### src/rtl/ram_upload_arbiter_if.sv
// ram_upload_arbiter_if: upload, CPU and RAM bus bundle for ram_upload_arbiter.
// upload_sum exists only when UPLOAD_CHECKSUM_EN is defined.
interface ram_upload_arbiter_if #(
  parameter int unsigned ADDR_WIDTH = 15
) ();
  logic                  ioctl_download;
  logic [16:0]           ioctl_addr;
  logic [31:0]           ioctl_dout;
  logic                  ioctl_wr;
  logic                  cpu_req;
  logic                  cpu_we;
  logic [ADDR_WIDTH-1:0] cpu_addr;
  logic [31:0]           cpu_wdata;
  logic [3:0]            cpu_be;
  logic                  cpu_ack;
  logic [31:0]           cpu_rdata;
  logic [ADDR_WIDTH-1:0] ram_addr;
  logic [31:0]           ram_wdata;
  logic [3:0]            ram_be;
  logic                  ram_we;
  logic [31:0]           ram_rdata;
  logic                  cpu_reset;
`ifdef UPLOAD_CHECKSUM_EN
  logic [31:0]           upload_sum;
`endif

  // Arbiter side: owns the RAM port and the CPU completion/reset signals.
  modport master (
    input  ioctl_download, ioctl_addr, ioctl_dout, ioctl_wr,
    input  cpu_req, cpu_we, cpu_addr, cpu_wdata, cpu_be,
    input  ram_rdata,
    output cpu_ack, cpu_rdata,
    output ram_addr, ram_wdata, ram_be, ram_we,
    output cpu_reset
`ifdef UPLOAD_CHECKSUM_EN
    , output upload_sum
`endif
  );

  // Environment side: uploader, CPU and RAM.
  modport slave (
    output ioctl_download, ioctl_addr, ioctl_dout, ioctl_wr,
    output cpu_req, cpu_we, cpu_addr, cpu_wdata, cpu_be,
    output ram_rdata,
    input  cpu_ack, cpu_rdata,
    input  ram_addr, ram_wdata, ram_be, ram_we,
    input  cpu_reset
`ifdef UPLOAD_CHECKSUM_EN
    , input upload_sum
`endif
  );
endinterface

### src/rtl/ram_upload_arbiter.sv
// ram_upload_arbiter: shares one single-port RAM between a program uploader
// and a CPU, holding the CPU in reset during and shortly after an upload.
// Optional feature macro: UPLOAD_CHECKSUM_EN (adds upload_sum).
module ram_upload_arbiter #(
  parameter int unsigned ADDR_WIDTH     = 15,
  parameter int unsigned RELEASE_CYCLES = 8
) (
  input  logic                  clk,
  input  logic                  reset,
  ram_upload_arbiter_if.master  bus
);
  localparam int unsigned CNT_W = 8;

  typedef enum logic [1:0] {IDLE, CPU_RD, LOAD, RELEASE} state_t;

  state_t                r_state;
  state_t                w_state_nxt;
  logic [CNT_W-1:0]      r_cnt;
  logic [CNT_W-1:0]      w_cnt_nxt;
  logic                  r_rd_ack;
  logic                  w_rd_ack_nxt;
  logic [31:0]           r_cpu_rdata;
  logic                  w_wr_ack;
  logic [ADDR_WIDTH-1:0] w_ioctl_waddr;
  logic                  w_unused_addr_lsb;

  // Byte address to word address; bits above the RAM range are dropped.
  assign w_ioctl_waddr     = bus.ioctl_addr[ADDR_WIDTH+1:2];
  assign w_unused_addr_lsb = ^bus.ioctl_addr[1:0];

  // State and release counter; reset lands in RELEASE so the CPU boots late.
  always_ff @(posedge clk or posedge reset) begin
    if (reset) begin
      r_state <= RELEASE;
      r_cnt   <= CNT_W'(RELEASE_CYCLES);
    end else begin
      r_state <= w_state_nxt;
      r_cnt   <= w_cnt_nxt;
    end
  end

  // Read completion: capture RAM data one cycle after the address was driven.
  always_ff @(posedge clk or posedge reset) begin
    if (reset) begin
      r_rd_ack    <= 1'b0;
      r_cpu_rdata <= '0;
    end else begin
      r_rd_ack <= w_rd_ack_nxt;
      if (w_rd_ack_nxt) begin
        r_cpu_rdata <= bus.ram_rdata;
      end
    end
  end

  // Next state and RAM port mux; an active download always wins.
  always_comb begin
    w_state_nxt   = r_state;
    w_cnt_nxt     = r_cnt;
    w_rd_ack_nxt  = 1'b0;
    w_wr_ack      = 1'b0;
    bus.ram_addr  = bus.cpu_addr;
    bus.ram_wdata = bus.cpu_wdata;
    bus.ram_be    = 4'h0;
    bus.ram_we    = 1'b0;
    case (r_state)
      IDLE: begin
        if (bus.ioctl_download) begin
          w_state_nxt = LOAD;
        end else if (bus.cpu_req) begin
          if (bus.cpu_we) begin
            bus.ram_we = 1'b1;
            bus.ram_be = bus.cpu_be;
            w_wr_ack   = 1'b1;
          end else begin
            w_state_nxt = CPU_RD;
          end
        end
      end
      CPU_RD: begin
        if (bus.ioctl_download) begin
          w_state_nxt = LOAD;
        end else begin
          w_rd_ack_nxt = 1'b1;
          w_state_nxt  = IDLE;
        end
      end
      LOAD: begin
        bus.ram_addr  = w_ioctl_waddr;
        bus.ram_wdata = bus.ioctl_dout;
        if (bus.ioctl_wr) begin
          bus.ram_we = 1'b1;
          bus.ram_be = 4'hF;
        end
        if (!bus.ioctl_download) begin
          w_state_nxt = RELEASE;
          w_cnt_nxt   = CNT_W'(RELEASE_CYCLES);
        end
      end
      RELEASE: begin
        if (bus.ioctl_download) begin
          w_state_nxt = LOAD;
        end else if (r_cnt <= CNT_W'(1)) begin
          w_state_nxt = IDLE;
        end else begin
          w_cnt_nxt = r_cnt - CNT_W'(1);
        end
      end
      default: w_state_nxt = IDLE;
    endcase
  end

  assign bus.cpu_ack   = w_wr_ack | r_rd_ack;
  assign bus.cpu_rdata = r_cpu_rdata;
  assign bus.cpu_reset = (r_state == LOAD) || (r_state == RELEASE);

`ifdef UPLOAD_CHECKSUM_EN
  logic [31:0] r_upload_sum;

  // Running sum of upload words; restarts whenever a new LOAD begins.
  always_ff @(posedge clk or posedge reset) begin
    if (reset) begin
      r_upload_sum <= '0;
    end else if ((w_state_nxt == LOAD) && (r_state != LOAD)) begin
      r_upload_sum <= '0;
    end else if ((r_state == LOAD) && bus.ioctl_wr) begin
      r_upload_sum <= r_upload_sum + bus.ioctl_dout;
    end
  end

  assign bus.upload_sum = r_upload_sum;
`endif
endmodule
### src/flat_wrapper.sv
// flat-port wrapper written by rule: the top's interface ports become plain ports
module ram_upload_arbiter_flat 
#(
  parameter int unsigned ADDR_WIDTH     = 15,
  parameter int unsigned RELEASE_CYCLES = 8
)
  (clk, reset, bus_ioctl_download, bus_ioctl_addr, bus_ioctl_dout, bus_ioctl_wr, bus_cpu_req, bus_cpu_we, bus_cpu_addr, bus_cpu_wdata, bus_cpu_be, bus_ram_rdata, bus_cpu_ack, bus_cpu_rdata, bus_ram_addr, bus_ram_wdata, bus_ram_be, bus_ram_we, bus_cpu_reset);
  ram_upload_arbiter_if #(.ADDR_WIDTH(ADDR_WIDTH)) bus_i ();
  input  logic clk;
  input  logic reset;
  input wire logic [$bits(bus_i.ioctl_download)-1:0] bus_ioctl_download;
  input wire logic [$bits(bus_i.ioctl_addr)-1:0] bus_ioctl_addr;
  input wire logic [$bits(bus_i.ioctl_dout)-1:0] bus_ioctl_dout;
  input wire logic [$bits(bus_i.ioctl_wr)-1:0] bus_ioctl_wr;
  input wire logic [$bits(bus_i.cpu_req)-1:0] bus_cpu_req;
  input wire logic [$bits(bus_i.cpu_we)-1:0] bus_cpu_we;
  input wire logic [$bits(bus_i.cpu_addr)-1:0] bus_cpu_addr;
  input wire logic [$bits(bus_i.cpu_wdata)-1:0] bus_cpu_wdata;
  input wire logic [$bits(bus_i.cpu_be)-1:0] bus_cpu_be;
  input wire logic [$bits(bus_i.ram_rdata)-1:0] bus_ram_rdata;
  output wire logic [$bits(bus_i.cpu_ack)-1:0] bus_cpu_ack;
  output wire logic [$bits(bus_i.cpu_rdata)-1:0] bus_cpu_rdata;
  output wire logic [$bits(bus_i.ram_addr)-1:0] bus_ram_addr;
  output wire logic [$bits(bus_i.ram_wdata)-1:0] bus_ram_wdata;
  output wire logic [$bits(bus_i.ram_be)-1:0] bus_ram_be;
  output wire logic [$bits(bus_i.ram_we)-1:0] bus_ram_we;
  output wire logic [$bits(bus_i.cpu_reset)-1:0] bus_cpu_reset;
  assign bus_i.ioctl_download = bus_ioctl_download;
  assign bus_i.ioctl_addr = bus_ioctl_addr;
  assign bus_i.ioctl_dout = bus_ioctl_dout;
  assign bus_i.ioctl_wr = bus_ioctl_wr;
  assign bus_i.cpu_req = bus_cpu_req;
  assign bus_i.cpu_we = bus_cpu_we;
  assign bus_i.cpu_addr = bus_cpu_addr;
  assign bus_i.cpu_wdata = bus_cpu_wdata;
  assign bus_i.cpu_be = bus_cpu_be;
  assign bus_i.ram_rdata = bus_ram_rdata;
  assign bus_cpu_ack = bus_i.cpu_ack;
  assign bus_cpu_rdata = bus_i.cpu_rdata;
  assign bus_ram_addr = bus_i.ram_addr;
  assign bus_ram_wdata = bus_i.ram_wdata;
  assign bus_ram_be = bus_i.ram_be;
  assign bus_ram_we = bus_i.ram_we;
  assign bus_cpu_reset = bus_i.cpu_reset;
  ram_upload_arbiter #(.ADDR_WIDTH(ADDR_WIDTH), .RELEASE_CYCLES(RELEASE_CYCLES)) u_core (.clk(clk), .reset(reset), .bus(bus_i));
endmodule
### config.mk
export PLATFORM = ihp-sg13g2
export DESIGN_NAME = ram_upload_arbiter_flat
export DESIGN_NICKNAME = d
export VERILOG_FILES = /design/src/rtl/ram_upload_arbiter_if.sv /design/src/rtl/ram_upload_arbiter.sv /design/src/flat_wrapper.sv
export SDC_FILE = /design/constraint.sdc
export NUM_CORES = 1
export LEC_CHECK = 0
export BUFFER_PORTS_ARGS = -buffer_cell sg13g2_buf_4
export CAP_MARGIN = 20
export CORE_ASPECT_RATIO = 1.2
export CORE_UTILIZATION = 41
export CTS_BUF_LIST = sg13g2_buf_16
export CTS_CLUSTER_SIZE = 4
export DETAILED_ROUTE_END_ITERATION = 7
export HOLD_SLACK_MARGIN = 0.08
export PLACE_DENSITY = 0.82
export SYNTH_ARGS = -nofsm -noshare
export SYNTH_HDL_FRONTEND = slang
export SYNTH_SLANG_ARGS = --single-unit
### constraint.sdc
create_clock -name clk -period 1.2 [get_ports clk]
set_input_delay 0.12 -clock clk [delete_from_list [all_inputs] [get_ports clk]]
set_output_delay 0.12 -clock clk [all_outputs]
set_load 0.01 [all_outputs]
### ihp-sg13g2_excerpts/config.mk
# From ihp-sg13g2/config.mk (excerpt)
# A value set with ?= is a default, which the design's own settings replace.
export DONT_USE_CELLS += \
sg13g2_lgcp_1 \
sg13g2_sighold \
sg13g2_slgcp_1 \
sg13g2_dfrbp_2
export MIN_ROUTING_LAYER    ?= Metal2
export MAX_ROUTING_LAYER    ?= Metal5
### ihp-sg13g2_excerpts/tech.lef
# From ihp-sg13g2/lef/sg13g2_tech.lef (excerpt)
LAYER Metal1
  TYPE ROUTING ;
  DIRECTION HORIZONTAL ;
  PITCH 0.42 ;
  WIDTH 0.16 ;
END Metal1
LAYER Metal2
  TYPE ROUTING ;
  DIRECTION VERTICAL ;
  PITCH 0.48 ;
  WIDTH 0.20 ;
END Metal2
LAYER Metal3
  TYPE ROUTING ;
  DIRECTION HORIZONTAL ;
  PITCH 0.42 ;
  WIDTH 0.20 ;
END Metal3
LAYER Metal4
  TYPE ROUTING ;
  DIRECTION VERTICAL ;
  PITCH 0.48 ;
  WIDTH 0.20 ;
END Metal4
LAYER Metal5
  TYPE ROUTING ;
  DIRECTION HORIZONTAL ;
  PITCH 0.42 ;
  WIDTH 0.20 ;
END Metal5
# From ihp-sg13g2/lef/sg13g2_stdcell.lef (excerpt)
SITE CoreSite
  CLASS CORE ;
  SIZE 0.48 BY 3.78 ;
END CoreSite
### ihp-sg13g2_excerpts/setRC.tcl
# From ihp-sg13g2/setRC.tcl (excerpt)
# kohm/um and pF/um, for estimates until the routed wires are extracted.
set_layer_rc -layer Metal2 -resistance 2.53519E-03 -capacitance 1.69121E-04
set_layer_rc -layer Metal3 -resistance 1.54329E-03 -capacitance 1.82832E-04
set_layer_rc -layer Metal4 -resistance 6.31424E-04 -capacitance 1.66454E-04
set_layer_rc -layer Metal5 -resistance 6.84051E-04 -capacitance 8.57431E-05
set_wire_rc -signal -resistance 2.07259E-03 -capacitance 1.73072E-04
set_wire_rc -clock -resistance 2.48603E-03 -capacitance 1.44812E-04
### ihp-sg13g2_excerpts/cells.lib
/* Excerpt of the cell library that the flow read, with its values unchanged. Cells: for some kinds
   of gate, the type with the most instances after synthesis of the first run. Some cells of the
   worst setup path after layout of the first run are included. Some of that path's arcs have their
   delay table, in full. Further tables are examples, with their first few index points only.
   Everything else is left out. */
/* ihp-sg13g2/lib/sg13g2_stdcell_typ_1p20V_25C.lib */
library (sg13g2_stdcell_typ_1p20V_25C) {
  delay_model : table_lookup;
  capacitive_load_unit (1,pf);
  leakage_power_unit : "1pW";
  time_unit : "1ns";
  voltage_unit : "1V";
  nom_temperature : 25;
  nom_voltage : 1.2;
  operating_conditions (sg13g2_stdcell_typ_1p20V_25C) {
    process : 1;
    temperature : 25;
    voltage : 1.2;
  }
  power_lut_template (POWER_7x7ds1) {
    variable_1 : input_transition_time;
    variable_2 : total_output_net_capacitance;
  }
  lu_table_template (TIMING_DELAY_7x7ds1) {
    variable_1 : input_net_transition;
    variable_2 : total_output_net_capacitance;
  }
  power_lut_template (passive_POWER_7x1ds1) {
    variable_1 : input_transition_time;
  }
  cell (sg13g2_buf_2) {
    area : 9.072;
    pin (X) {
      direction : "output";
      function : "A";
      max_capacitance : 0.6;
      timing () {
        related_pin : "A";
        timing_sense : positive_unate;
        timing_type : combinational;
        cell_rise (TIMING_DELAY_7x7ds1) {
          index_1 ("0.0186, 0.0966, 0.174, 0.3294, 0.6408, 1.263, 2.5074");
          index_2 ("0.001, 0.0468, 0.078, 0.1296, 0.216, 0.36, 0.6");
          values ( \
            "0.0560683, 0.126202, 0.169967, 0.241918, 0.362315, 0.562233, 0.895548", \
            "0.0935084, 0.164723, 0.20844, 0.280341, 0.400506, 0.601202, 0.934418", \
            "0.117733, 0.190429, 0.234213, 0.306203, 0.42641, 0.626761, 0.960431", \
            "0.152792, 0.229717, 0.272788, 0.344359, 0.46425, 0.664215, 0.997503", \
            "0.200937, 0.287749, 0.330368, 0.401223, 0.520785, 0.719891, 1.05289", \
            "0.26609, 0.368462, 0.411913, 0.48229, 0.601108, 0.800279, 1.13212", \
            "0.354724, 0.48041, 0.528316, 0.600564, 0.719995, 0.917843, 1.24889" \
          );
        }
      }
    }
    pin (A) {
      direction : "input";
      capacitance : 0.00261926;
    }
  }
  cell (sg13g2_dfrbpq_1) {
    area : 48.9888;
    cell_leakage_power : 510.516;
    pin (Q) {
      direction : "output";
      function : "IQ";
      max_capacitance : 0.3;
      timing () {
        related_pin : "CLK";
        timing_sense : non_unate;
        timing_type : rising_edge;
        cell_rise (TIMING_DELAY_7x7ds1) {
          index_1 ("0.0186, 0.0966, 0.174, 0.3294, 0.6408, 1.263, 2.5074");
          index_2 ("0.001, 0.0234, 0.039, 0.0648, 0.108, 0.18, 0.3");
          values ( \
            "0.156312, 0.221556, 0.264872, 0.336742, 0.456284, 0.655461, 0.98727", \
            "0.193883, 0.259702, 0.303134, 0.374646, 0.494267, 0.693571, 1.02603", \
            "0.219552, 0.28525, 0.328671, 0.400172, 0.519756, 0.718981, 1.05283", \
            "0.258003, 0.323679, 0.367198, 0.438686, 0.558207, 0.75734, 1.0894", \
            "0.313349, 0.378983, 0.422406, 0.494019, 0.613563, 0.812697, 1.14462", \
            "0.389671, 0.455303, 0.498808, 0.570266, 0.689911, 0.889149, 1.22102", \
            "0.492522, 0.55849, 0.601935, 0.673454, 0.793027, 0.992345, 1.32417" \
          );
        }
      }
    }
    pin (CLK) {
      direction : "input";
      capacitance : 0.00276968;
      internal_power () {
        rise_power (passive_POWER_7x1ds1) {
          index_1 ("0.0186, 0.0966");
          values ( \
            "0.0110468, 0.0106605" \
          );
        }
      }
    }
    pin (D) {
      direction : "input";
      capacitance : 0.00141962;
    }
    pin (RESET_B) {
      direction : "input";
      capacitance : 0.00508666;
    }
    ff (IQ,IQN) {
      clear : "RESET_B'";
      clocked_on : "CLK";
      next_state : "D";
    }
  }
  cell (sg13g2_inv_1) {
    area : 5.4432;
    cell_leakage_power : 63.0032;
    pin (Y) {
      direction : "output";
      function : "!(A)";
      max_capacitance : 0.3;
    }
    pin (A) {
      direction : "input";
      capacitance : 0.00286745;
    }
  }
  cell (sg13g2_mux2_1) {
    area : 18.144;
    cell_leakage_power : 246.339;
    pin (X) {
      direction : "output";
      function : "(!S*A0)+(S*A1)";
      max_capacitance : 0.3;
      internal_power () {
        related_pin : "S";
        rise_power (POWER_7x7ds1) {
          index_1 ("0.0186, 0.0966");
          index_2 ("0.001, 0.0234");
          values ( \
            "0.00907677, 0.00945737", \
            "0.00898543, 0.00934673" \
          );
        }
      }
    }
    pin (A0) {
      direction : "input";
      capacitance : 0.00278055;
    }
    pin (A1) {
      direction : "input";
      capacitance : 0.00288461;
    }
    pin (S) {
      direction : "input";
      capacitance : 0.00505031;
    }
  }
  cell (sg13g2_nor2_1) {
    area : 7.2576;
    cell_leakage_power : 82.9235;
    pin (Y) {
      direction : "output";
      function : "!(A+B)";
      max_capacitance : 0.3;
    }
    pin (A) {
      direction : "input";
      capacitance : 0.00304068;
    }
    pin (B) {
      direction : "input";
      capacitance : 0.00291906;
    }
  }
}
# Use of the excerpt's cells after synthesis of the first run
[synth_cells_by_type]
columns = ["cell", "n", "total_area_um2"]
rows = [
  ["mux2_1", 82, 1487.8],
  ["dfrbpq_1", 43, 2106.5],
  ["nor2_1", 8, 58.1],
  ["inv_1", 7, 38.1],
  ["buf_2", 3, 27.2],
  ["types not in the excerpt (20)", 47, 531.6],
  ["all cells", 190, 4249.3],
]

# Worst setup path after layout of the first run, arc by arc
# Loads are pin plus wire capacitance. Wire resistance can move a delay away from a plain table lookup.
[layout_path_start]
path_type = "register to output"
launch_clock_arrival_ns = 0.1571
[layout_arcs]
columns = ["cell", "pins", "edges", "wire_delay_in_ns", "in_slew_ns", "output_load_pF", "cell_delay_ns", "t_out_ns"]
rows = [
  ["dfrbpq_1", "CLK -> Q", "rise -> rise", 0.0000, 0.0223, 0.0185, 0.2089, 0.3660],
  ["nand2b_1", "A_N -> Y", "rise -> rise", 0.0001, 0.0827, 0.0121, 0.1122, 0.4782],
  ["buf_4", "A -> X", "rise -> rise", 0.0001, 0.0664, 0.0376, 0.1264, 0.6046],
  ["buf_2", "A -> X", "rise -> rise", 0.0004, 0.0536, 0.0444, 0.1392, 0.7443],
  ["mux2_1", "S -> X", "rise -> fall", 0.0006, 0.0992, 0.0062, 0.1880, 0.9330],
  ["buf_4", "A -> X", "fall -> fall", 0.0000, 0.0426, 0.0173, 0.0852, 1.0182],
]
[layout_path_end]
t_arrival_ns = 1.0185
required_time_ns = 1.0800
setup_slack_ns = 0.0615

==> flow_metrics.tcl, run 1 <==
set metrics [dict create \
    status "complete, no violations" \
    synth_nets 328 \
    drcViolationCount 0 \
    synth.avg_cell_area_um2 22.4 \
    cts.sinks 43 \
    cts_hold_buf 0 \
    grt_pass1_vias 2448 \
    cts_tree "built" \
    ys_seq_area_share_pct 49.6 \
    metal2_usage_pct 22.2 \
    maxCapViolations 0 \
    gp_congestion 0.571 \
    synthTopCellsByArea "dfrbpq_1 (50%), mux2_1 (35%), a21o_1 (1.8%), buf_8 (1.7%), nor2_1 (1.4%)" \
    numCtsBuffers 9 \
    path_clk_slew_ns 0.02 \
    syn_to_final_growth_pct 88.9 \
    vias 2234 \
    endpoint_kind "primary output" \
    use_metal4_pct 0.246 \
    grt-busiest-layer "Metal2" \
    finalCritPeriodShare_pct 94.9 \
    dr_wl_metal4_um 249 \
    slew_violations 0 \
    rsz0062_at_grt "true" \
    die_w_um 128 \
    ant_nets 0 \
    synthFlopType "dfrbpq_1" \
    grt_pass1_wl_mm 19.5 \
    synth_top_cell_by_area "dfrbpq_1" \
    start_kind "register" \
    pwr_density_cell_nw_per_um2 943 \
    viasPerCell 5.05 \
    hold_viol 0 \
    syn-cell-area_um2 4250 \
    first_pass_iters 4 \
    timing.final.crit_period_ns 1.14 \
    critPathMaxFanout 7 \
    ir_drop_mv 7.41 \
    hold_class "in2reg" \
    tns_ns 0 \
    drt-metal2-wl_mm 6.39 \
    fin_util_pct 79.1 \
    diodes 0 \
    cp_data_arrival_time_ns 1.02 \
    drt-initial-drc-count 81 \
    wl_metal3_mm 7.15 \
    drive_gt1_share_pct 56.8 \
    totalWireLength_mm 13.8 \
    fp.dieH_um 147 \
    yosysWarnings 1 \
    start_util_pct 41.8 \
    htreeDepth 3 \
    critical_path_class "reg2out" \
    row_count 29 \
    antenna_found_initial 0 \
    die-area_um2 18700 \
    grt_usage_pct 9.76 \
    worst_pin_slew_ns 0.228 \
    io_pins 224 \
    synth_seq_cells 43 \
    routedWlPerCell_um 31.2 \
    setup_viol 0 \
    maxSlewHeadroom_pct 90.9 \
    core-area_um2 10200 \
    io_buffers 221 \
    syn_inst 190 \
    finalNetCount 577 \
    fin_ws_ns 0.0615 \
    critPathRequiredTime_ns 1.08 \
    clockRootBuffer "buf_16" \
    drv_fanout 0 \
    cellLeakagePower_nw 230 \
    grt_max_degree 9 \
    ys_types 25 \
    taps 0 \
    fmax_mhz 878 \
    synthTopCellsByCount "mux2_1 (82), dfrbpq_1 (43), nor2_1 (8)" \
    synth.top_cell.area_share_pct 49.6 \
    overflow 0 \
    clock_latency_ns 0.16 \
    pre_cts_ws_ns 0.0904 \
    hpwl_mm 12.2 \
    use_metal3_pct 17.1 \
    synth.most_common_cell "mux2_1" \
    fin_skew_ns 0.00193 \
    cts_buffer_depth 2 \
]
==> timing repair <==
| item | CTS | global route |
|---|---|---|
| endpoints found under the setup margin | 30 | 46 |
| resized for setup | 5 | 7 |
| pin swaps | 0 | 0 |
| gates cloned | 0 | 0 |
| setup buffers | 0 | 1 |
==> worst paths after layout <==
check | from | endpoint | slack (ns) | depth (start not counted)
worst max-delay path | u_core.r_state[1] | bus_ram_addr[2] | 0.06 | 5
worst min-delay path | bus_ioctl_download | u_core.r_state[1] | 0.13 | 2
worst max register to register | u_core.r_cnt[4] | u_core.r_state[0] | 0.17 | 4
worst min register to register | u_core.r_cnt[7] | u_core.r_cnt[7] | 0.30 | 2
max in group asynchronous | reset | u_core.bus.cpu_rdata[10] | 0.61 | 4
min in group asynchronous | reset | u_core.bus.cpu_rdata[7] | 0.39 | 3
==> worst max-delay path: stages (launching register included) <==
cell	delay, ns
dfrbpq_1	0.21
nand2b_1	0.11
buf_4	0.13
buf_2	0.14
mux2_1	0.19
buf_4	0.09
==> sequential cells by signal (all words and copies together), names as in the netlist <==
signal and cells:
u_core.r_cnt 8, u_core.bus.cpu_rdata 32, u_core.r_rd_ack 1, u_core.r_state 2
==> cell type report <==
cell class	instances	area, um2
Sequential cell	43	2110
Inverter	7	38.1
Clock buffer	9	408
Timing Repair Buffer	246	3450
Multi-Input combinational cell	132	1990
Clock inverter	5	27.2
Fill cell	392	2130
==> cell usage in the layout (no fill, tap or decap), types with 3 or more instances in the layout <==
cell type / count
buf_4: 225
mux2_1: 82
dfrbpq_1: 42
inv_1: 12
buf_2: 10
buf_1: 10
buf_16: 9
nor2_1: 8
a21o_1: 6
nor3_1: 4
nand3_1: 4
a21oi_1: 4
and2_1: 3
or2_1: 3
nand2b_1: 3
==> kinds of logic (layout without fill, tap and decap cells) <==
kind of cell	after synthesis	after routing	synth area share (%)
AOI/OAI and AO/OA	13	13	3.33
and+or+nand+nor	37	37	8.54
DFF	43	43	49.6
buffers and inverters	15	267	3.54
muxes	82	82	35.0
==> routing by layer <==
layer / vias to the layer above / part of all wire [%]
Metal1: 1223 / -
Metal2: 992 / 46
Metal3: 19 / 52
Metal4: 0 / 1.8
Metal5: - / 0
==> through the flow <==
stage                     power, mW  area, um2  instances  hold WS, ns
after detailed placement       6.00       7550        427        0.297
after CTS                      7.59       7990        441        0.124
after floorplan                4.35       4250        190        0.176
after global routing           7.91       8030        442        0.139
final                          7.57       8030        442        0.135
after global placement         5.94       7550        427        0.287
==> report_power, final <==
group | switching (mW) | total [mW] | internal, mW
clock | 0.442 | 1.54 | 1.10
combinational | 1.04 | 2.95 | 1.91
sequential | 0.278 | 3.08 | 2.80
total | 1.76 | 7.57 | 5.81
No activity file was read; power rests on OpenSTA's default activity.
==> inputs of run 2 (changes only) <==
--- a/config.mk
+++ b/config.mk
@@ -14,6 +14,7 @@
 export DETAILED_ROUTE_END_ITERATION = 7
 export HOLD_SLACK_MARGIN = 0.08
 export PLACE_DENSITY = 0.82
+export SETUP_SLACK_MARGIN = 0.02
 export SYNTH_ARGS = -nofsm -noshare
 export SYNTH_HDL_FRONTEND = slang
 export SYNTH_SLANG_ARGS = --single-unit
==> constraint.sdc (replaced) <==
create_clock -name clk -period 1.1 [get_ports clk]
set_input_delay 0.11 -clock clk [delete_from_list [all_inputs] [get_ports clk]]
set_output_delay 0.11 -clock clk [all_outputs]
set_load 0.01 [all_outputs]
==> run 2 against run 1 <==
Non-clock buffer count up 3. Setup slack better by 0.0065 ns. Critical path depth unchanged. Via count down 0.18%.
==> flow_metrics.tcl, run 2 (synthesized netlist as in run 1, its figures left out) <==
set metrics [dict create \
    status "complete, no violations" \
    hp-start "bus_ioctl_download" \
    cts_buffer_depth 2 \
    drt-initial-drc-count 154 \
    wl_metal3_mm 7.11 \
    hold_viol 0 \
    core-area_um2 10200 \
    timing.rr.end "u_core.r_cnt[6]" \
    clockRootBuffer "buf_16" \
    maxCapViolations 0 \
    total_power_mw 8.45 \
    drt-metal2-wl_mm 6.53 \
    io_pins 224 \
    cp_data_arrival_time_ns 0.92 \
    dr_wl_metal4_um 178 \
    path_clk_slew_ns 0.02 \
    fin_util_pct 80.8 \
    start_kind "register" \
    pwr_density_cell_nw_per_um2 1030 \
    r2r-start "u_core.r_state[1]" \
    routedWlPerCell_um 31.0 \
    setup_viol 0 \
    antenna_found_initial 0 \
    hpwl_mm 12.1 \
    grt_pass1_vias 2467 \
    place_inst 429 \
    path_cells "nand2b_2, buf_8, buf_8, mux2_1, buf_4" \
    cts_hold_buf 0 \
    overflow 0 \
    fmax_mhz 969 \
    critical_path_class "reg2out" \
    critPathMaxFanout 8 \
    final_cell_mix "buf_4 (225), mux2_1 (82), dfrbpq_1 (41)" \
    worstHoldEndpoint "u_core.r_state[1]" \
    die_w_um 128 \
    finalCritPeriodShare_pct 93.8 \
    critPathRequiredTime_ns 0.99 \
    maxSlewHeadroom_pct 89.9 \
    grt_pass1_wl_mm 19.3 \
    hold_class "in2reg" \
    ant_nets 0 \
    fin_skew_ns 0.00316 \
    timing.final.crit_period_ns 1.03 \
    r2r_slack_ns 0.07 \
    cp_common_cell "buf_8" \
    cellLeakagePower_nw 227 \
    io_buffers 221 \
    ir_drop_mv 11.0 \
    min_path_cells 2 \
    drive_gt1_share_pct 58.0 \
    first_pass_iters 4 \
    gp_congestion 0.571 \
    cts.sinks 43 \
    clock_latency_ns 0.16 \
    drv_fanout 0 \
    taps 0 \
    numCtsBuffers 9 \
    endpoint_kind "primary output" \
    grt_max_degree 9 \
    fp.dieH_um 147 \
    stdcell_count 445 \
    layout_commonest_cell "buf_4" \
    htreeDepth 3 \
    row_count 29 \
    worstRegToRegCells 5 \
    vias 2230 \
    diodes 0 \
    slew_violations 0 \
    viasPerCell 5.01 \
    max_stage_delay_ns 0.19 \
    syn_to_final_growth_pct 93.0 \
    fillers 377 \
    cts_tree "built" \
    grt_usage_pct 9.68 \
    totalWireLength_mm 13.8 \
    crit_slowest_cell "dfrbpq_2" \
    worst_pin_slew_ns 0.254 \
    largest_reg_flops 32 \
    finalNetCount 580 \
    rsz0062_at_grt "true" \
    drcViolationCount 0 \
    die-area_um2 18700 \
    start_util_pct 41.8 \
]
-- run 2: cell types whose count changed in the layout (fill, tap and decap cells not counted) --
cell,previous run,this run
nor2_1,8,7
buf_2,10,4
buf_8,1,10
nand2b_1,3,2
dfrbpq_2,1,2
inv_1,12,11
nor2_2,1,2
inv_4,0,1
dfrbpq_1,42,41
nand2b_2,0,1
-- run 2: worst max path at each step --
stage,startpoint,end
floorplan,reset,u_core.bus.cpu_rdata[0]
global placement,u_core.r_state[0],bus_ram_wdata[9]
detailed placement,u_core.r_state[0],bus_ram_wdata[9]
CTS,u_core.r_state[1],bus_ram_wdata[4]
global route,u_core.r_state[1],u_core.r_cnt[6]
finish,u_core.r_state[1],bus_ram_wdata[9]
-- run 2: timing repair --
item / 4_1_cts / 5_1_grt
setup buffers: 1 / 1
gates resized for setup: 13 / 15
setup endpoints to repair: 51 / 50
pin swaps: 0 / 5
-- run 2: critical path: cells and delay by family (launching register included) --
family,cells,cell delay (ns)
buf+inv,3,0.30
simple gates,1,0.14
mux,1,0.14
flops,1,0.19
-- run 2: layout make-up --
| cell class | instances | area (um2) | share of cell area [%] |
|---|---|---|---|
| Clock buffer | 9 | 408 | 4.98 |
| Clock inverter | 5 | 27.2 | 0.332 |
| Inverter | 7 | 43.5 | 0.531 |
| Multi-Input combinational cell | 132 | 2000 | 24.4 |
| Sequential cell | 43 | 2110 | 25.7 |
| Timing Repair Buffer | 249 | 3610 | 44.0 |
-- run 2: power by group --
group	switching, mW	internal [mW]
logic	1.19	2.24
registers	0.276	3.06
clock network	0.477	1.20
-- run 2: metal layers --
layer	global-route usage, %	part of all wire (%)
Metal3	17.2	51
Metal2	21.7	47
Metal5	0	0
Metal4	0.148	1.3
-- run 2: stage by stage --
step	hold WS, ns	instance area [um2]	setup WS (ns)	TNS [ns]
2_1_floorplan	0.166	4250	0.0322	0
3_5_place_dp	0.283	7600	0.0339	0
3_3_place_gp	0.278	7600	0.0504	0
5_1_grt	0.124	8200	-0.0126	-0.0140
6_report	0.121	8200	0.0680	0
4_1_cts	0.112	8090	-0.0145	-0.119
==> inputs of run 3 (changes only) <==
--- a/config.mk
+++ b/config.mk
@@ -8,12 +8,12 @@
 export BUFFER_PORTS_ARGS = -buffer_cell sg13g2_buf_4
 export CAP_MARGIN = 20
 export CORE_ASPECT_RATIO = 1.2
-export CORE_UTILIZATION = 41
+export CORE_UTILIZATION = 44
 export CTS_BUF_LIST = sg13g2_buf_16
 export CTS_CLUSTER_SIZE = 4
 export DETAILED_ROUTE_END_ITERATION = 7
 export HOLD_SLACK_MARGIN = 0.08
-export PLACE_DENSITY = 0.82
+export PLACE_DENSITY = 0.87
 export SETUP_SLACK_MARGIN = 0.02
 export SYNTH_ARGS = -nofsm -noshare
 export SYNTH_HDL_FRONTEND = slang
==> constraint.sdc (replaced) <==
create_clock -name clk -period 1.19 [get_ports clk]
set_input_delay 0.119 -clock clk [delete_from_list [all_inputs] [get_ports clk]]
set_output_delay 0.119 -clock clk [all_outputs]
set_load 0.01 [all_outputs]
==> run 3 against run 2 <==
Total power fell by 8.9%. Via count is 1.7% lower. Clock power down 7%. Non-clock buffer count is 7 lower. Die area decreased by 5.1%. First-iteration DRC count rose by 18%. Wire length up 1.7%. Worst hold slack improved by 0.00081 ns. Global-route usage rose by 1.3 points. Critical endpoint is now bus_ram_wdata[6]. Largest cell class unchanged. Largest power group is now registers.
==> flow_metrics.tcl, run 3 (synthesized netlist as in run 1, its figures left out) <==
set metrics [dict create \
    status "complete, no violations" \
    hold_viol 0 \
    maxCapViolations 0 \
    row_count 28 \
    io_buffers 221 \
    ant_nets 0 \
    dr_wl_metal4_um 24 \
    syn_to_final_growth_pct 89.1 \
    cp.buffers_inverters 3 \
    drt-initial-drc-count 182 \
    pre_cts_ws_ns 0.124 \
    largest_reg_flops 32 \
    cp_data_arrival_time_ns 0.99 \
    timing.final.crit_period_ns 1.11 \
    worstHoldEndpoint "u_core.r_state[1]" \
    layout_commonest_cell "buf_4" \
    diodes 0 \
    rsz0062_at_grt "false" \
    cts_hold_buf 0 \
    fp.dieH_um 143 \
    worstRegToRegCells 4 \
    htreeDepth 3 \
    cellLeakagePower_nw 192 \
    vias 2191 \
    hold_class "in2reg" \
    die-area_um2 17800 \
    pwr_density_cell_nw_per_um2 958 \
    taps 0 \
    r2r_slack_ns 0.15 \
    min_path_cells 2 \
    final_cell_mix "buf_4 (225), mux2_1 (82), dfrbpq_1 (41)" \
    path_cells "nand2b_1, buf_4, buf_4, mux2_1, buf_4" \
    finalNetCount 573 \
    fin_ws_ns 0.0796 \
    overflow 0 \
    drcViolationCount 0 \
    die_w_um 125 \
    worst_pin_slew_ns 0.220 \
    cts_tree "built" \
    fin_skew_ns 0.00265 \
    core-area_um2 9450 \
    grt_pass1_vias 2438 \
    first_pass_iters 4 \
    drv_fanout 0 \
    path_clk_slew_ns 0.02 \
    antenna_found_initial 0 \
    multiInputGateArea_um2 2000 \
    start_util_pct 45.0 \
    hpwl_mm 12.3 \
    fmax_mhz 901 \
    critPathRequiredTime_ns 1.07 \
    cts.sinks 43 \
    gp_congestion 0.596 \
    hp-start "bus_ioctl_download" \
    endpoint_kind "primary output" \
    totalWireLength_mm 14.0 \
    timing.rr.end "u_core.r_cnt[0]" \
    maxSlewHeadroom_pct 91.2 \
    r2r-start "u_core.r_cnt[4]" \
    cp_common_cell "buf_4" \
    grt_max_degree 9 \
    io_pins 224 \
    start_kind "register" \
    max_stage_delay_ns 0.21 \
    grt_pass1_wl_mm 20.5 \
    drive_gt1_share_pct 58.0 \
    regArea_um2 2110 \
    critical_path_class "reg2out" \
    cts_buffer_depth 2 \
    numCtsBuffers 9 \
    setup_viol 0 \
    clockRootBuffer "buf_16" \
    routedWlPerCell_um 32.1 \
    clock_latency_ns 0.16 \
    slew_violations 0 \
    tns_ns 0 \
    cp_top_family "buffers and inverters" \
    viasPerCell 5.00 \
    wl_metal3_mm 7.07 \
    critPathMaxFanout 8 \
    ir_drop_mv 21.6 \
    fillers 303 \
    finalCritPeriodShare_pct 93.3 \
    drt-metal2-wl_mm 6.95 \
    grt_usage_pct 11.0 \
    crit_slowest_cell "dfrbpq_2" \
]
## run 3: changes by cell type in the layout (fill, tap and decap cells not counted)
cell	before	now
buf_8	10	3
buf_1	10	6
inv_2	0	1
inv_4	1	0
buf_2	4	8
nand2b_1	2	3
nand2b_2	1	0
## run 3: how the worst max path moves through the flow
stage	to	slack, ns	start	cells after the start
detailed placement	bus_ram_wdata[25]	0.12	u_core.r_state[0]	5
CTS	bus_ram_wdata[25]	0.002	u_core.r_state[1]	5
finish	bus_ram_wdata[6]	0.08	u_core.r_state[1]	5
global placement	bus_ram_wdata[25]	0.14	u_core.r_state[0]	5
floorplan	u_core.bus.cpu_rdata[0]	0.11	reset	1
global route	bus_ram_wdata[6]	0.02	u_core.r_state[1]	5
## run 3: stage by stage
stage / total power, mW / hold WS [ns] / std cells / util (%) / cell area, um2
after global placement: 6.00 / 0.280 / 424 / 79.7 / 7540
final: 7.70 / 0.122 / 438 / 85.0 / 8040
after floorplan: 4.39 / 0.175 / 190 / - / 4250
after CTS: 7.67 / 0.119 / 438 / 84.5 / 7990
after detailed placement: 6.07 / 0.286 / 424 / 79.7 / 7540
after global routing: 8.03 / 0.123 / 438 / 85.0 / 8040
## run 3: report_power, final
group	total [mW]	switching, mW	internal (mW)
clock network	1.57	0.462	1.11
logic	3.02	1.07	1.95
registers	3.10	0.277	2.83
total	7.70	1.81	5.89
## run 3: timing repair
action | CTS | global route
pin swaps | 0 | 1
endpoints found under the setup margin | 42 | 43
resized for setup | 4 | 11
setup buffers | 0 | 0
## run 3: final cells by class
| class | instances | area share, % |
|---|---|---|
| Clock inverter | 5 | 0.339 |
| Timing Repair Buffer | 242 | 43.0 |
| Clock buffer | 9 | 5.08 |
| Inverter | 7 | 0.497 |
| Sequential cell | 43 | 26.3 |
| Multi-Input combinational cell | 132 | 24.9 |
## run 3: per-layer routing
layer / up-vias / share of wire, % / track usage [%]
Metal5: - / 0 / 0
Metal4: 0 / 0.17 / 0
Metal3: 12 / 50 / 18.3
Metal2: 966 / 49 / 26.8
Metal1: 1213 / - / -
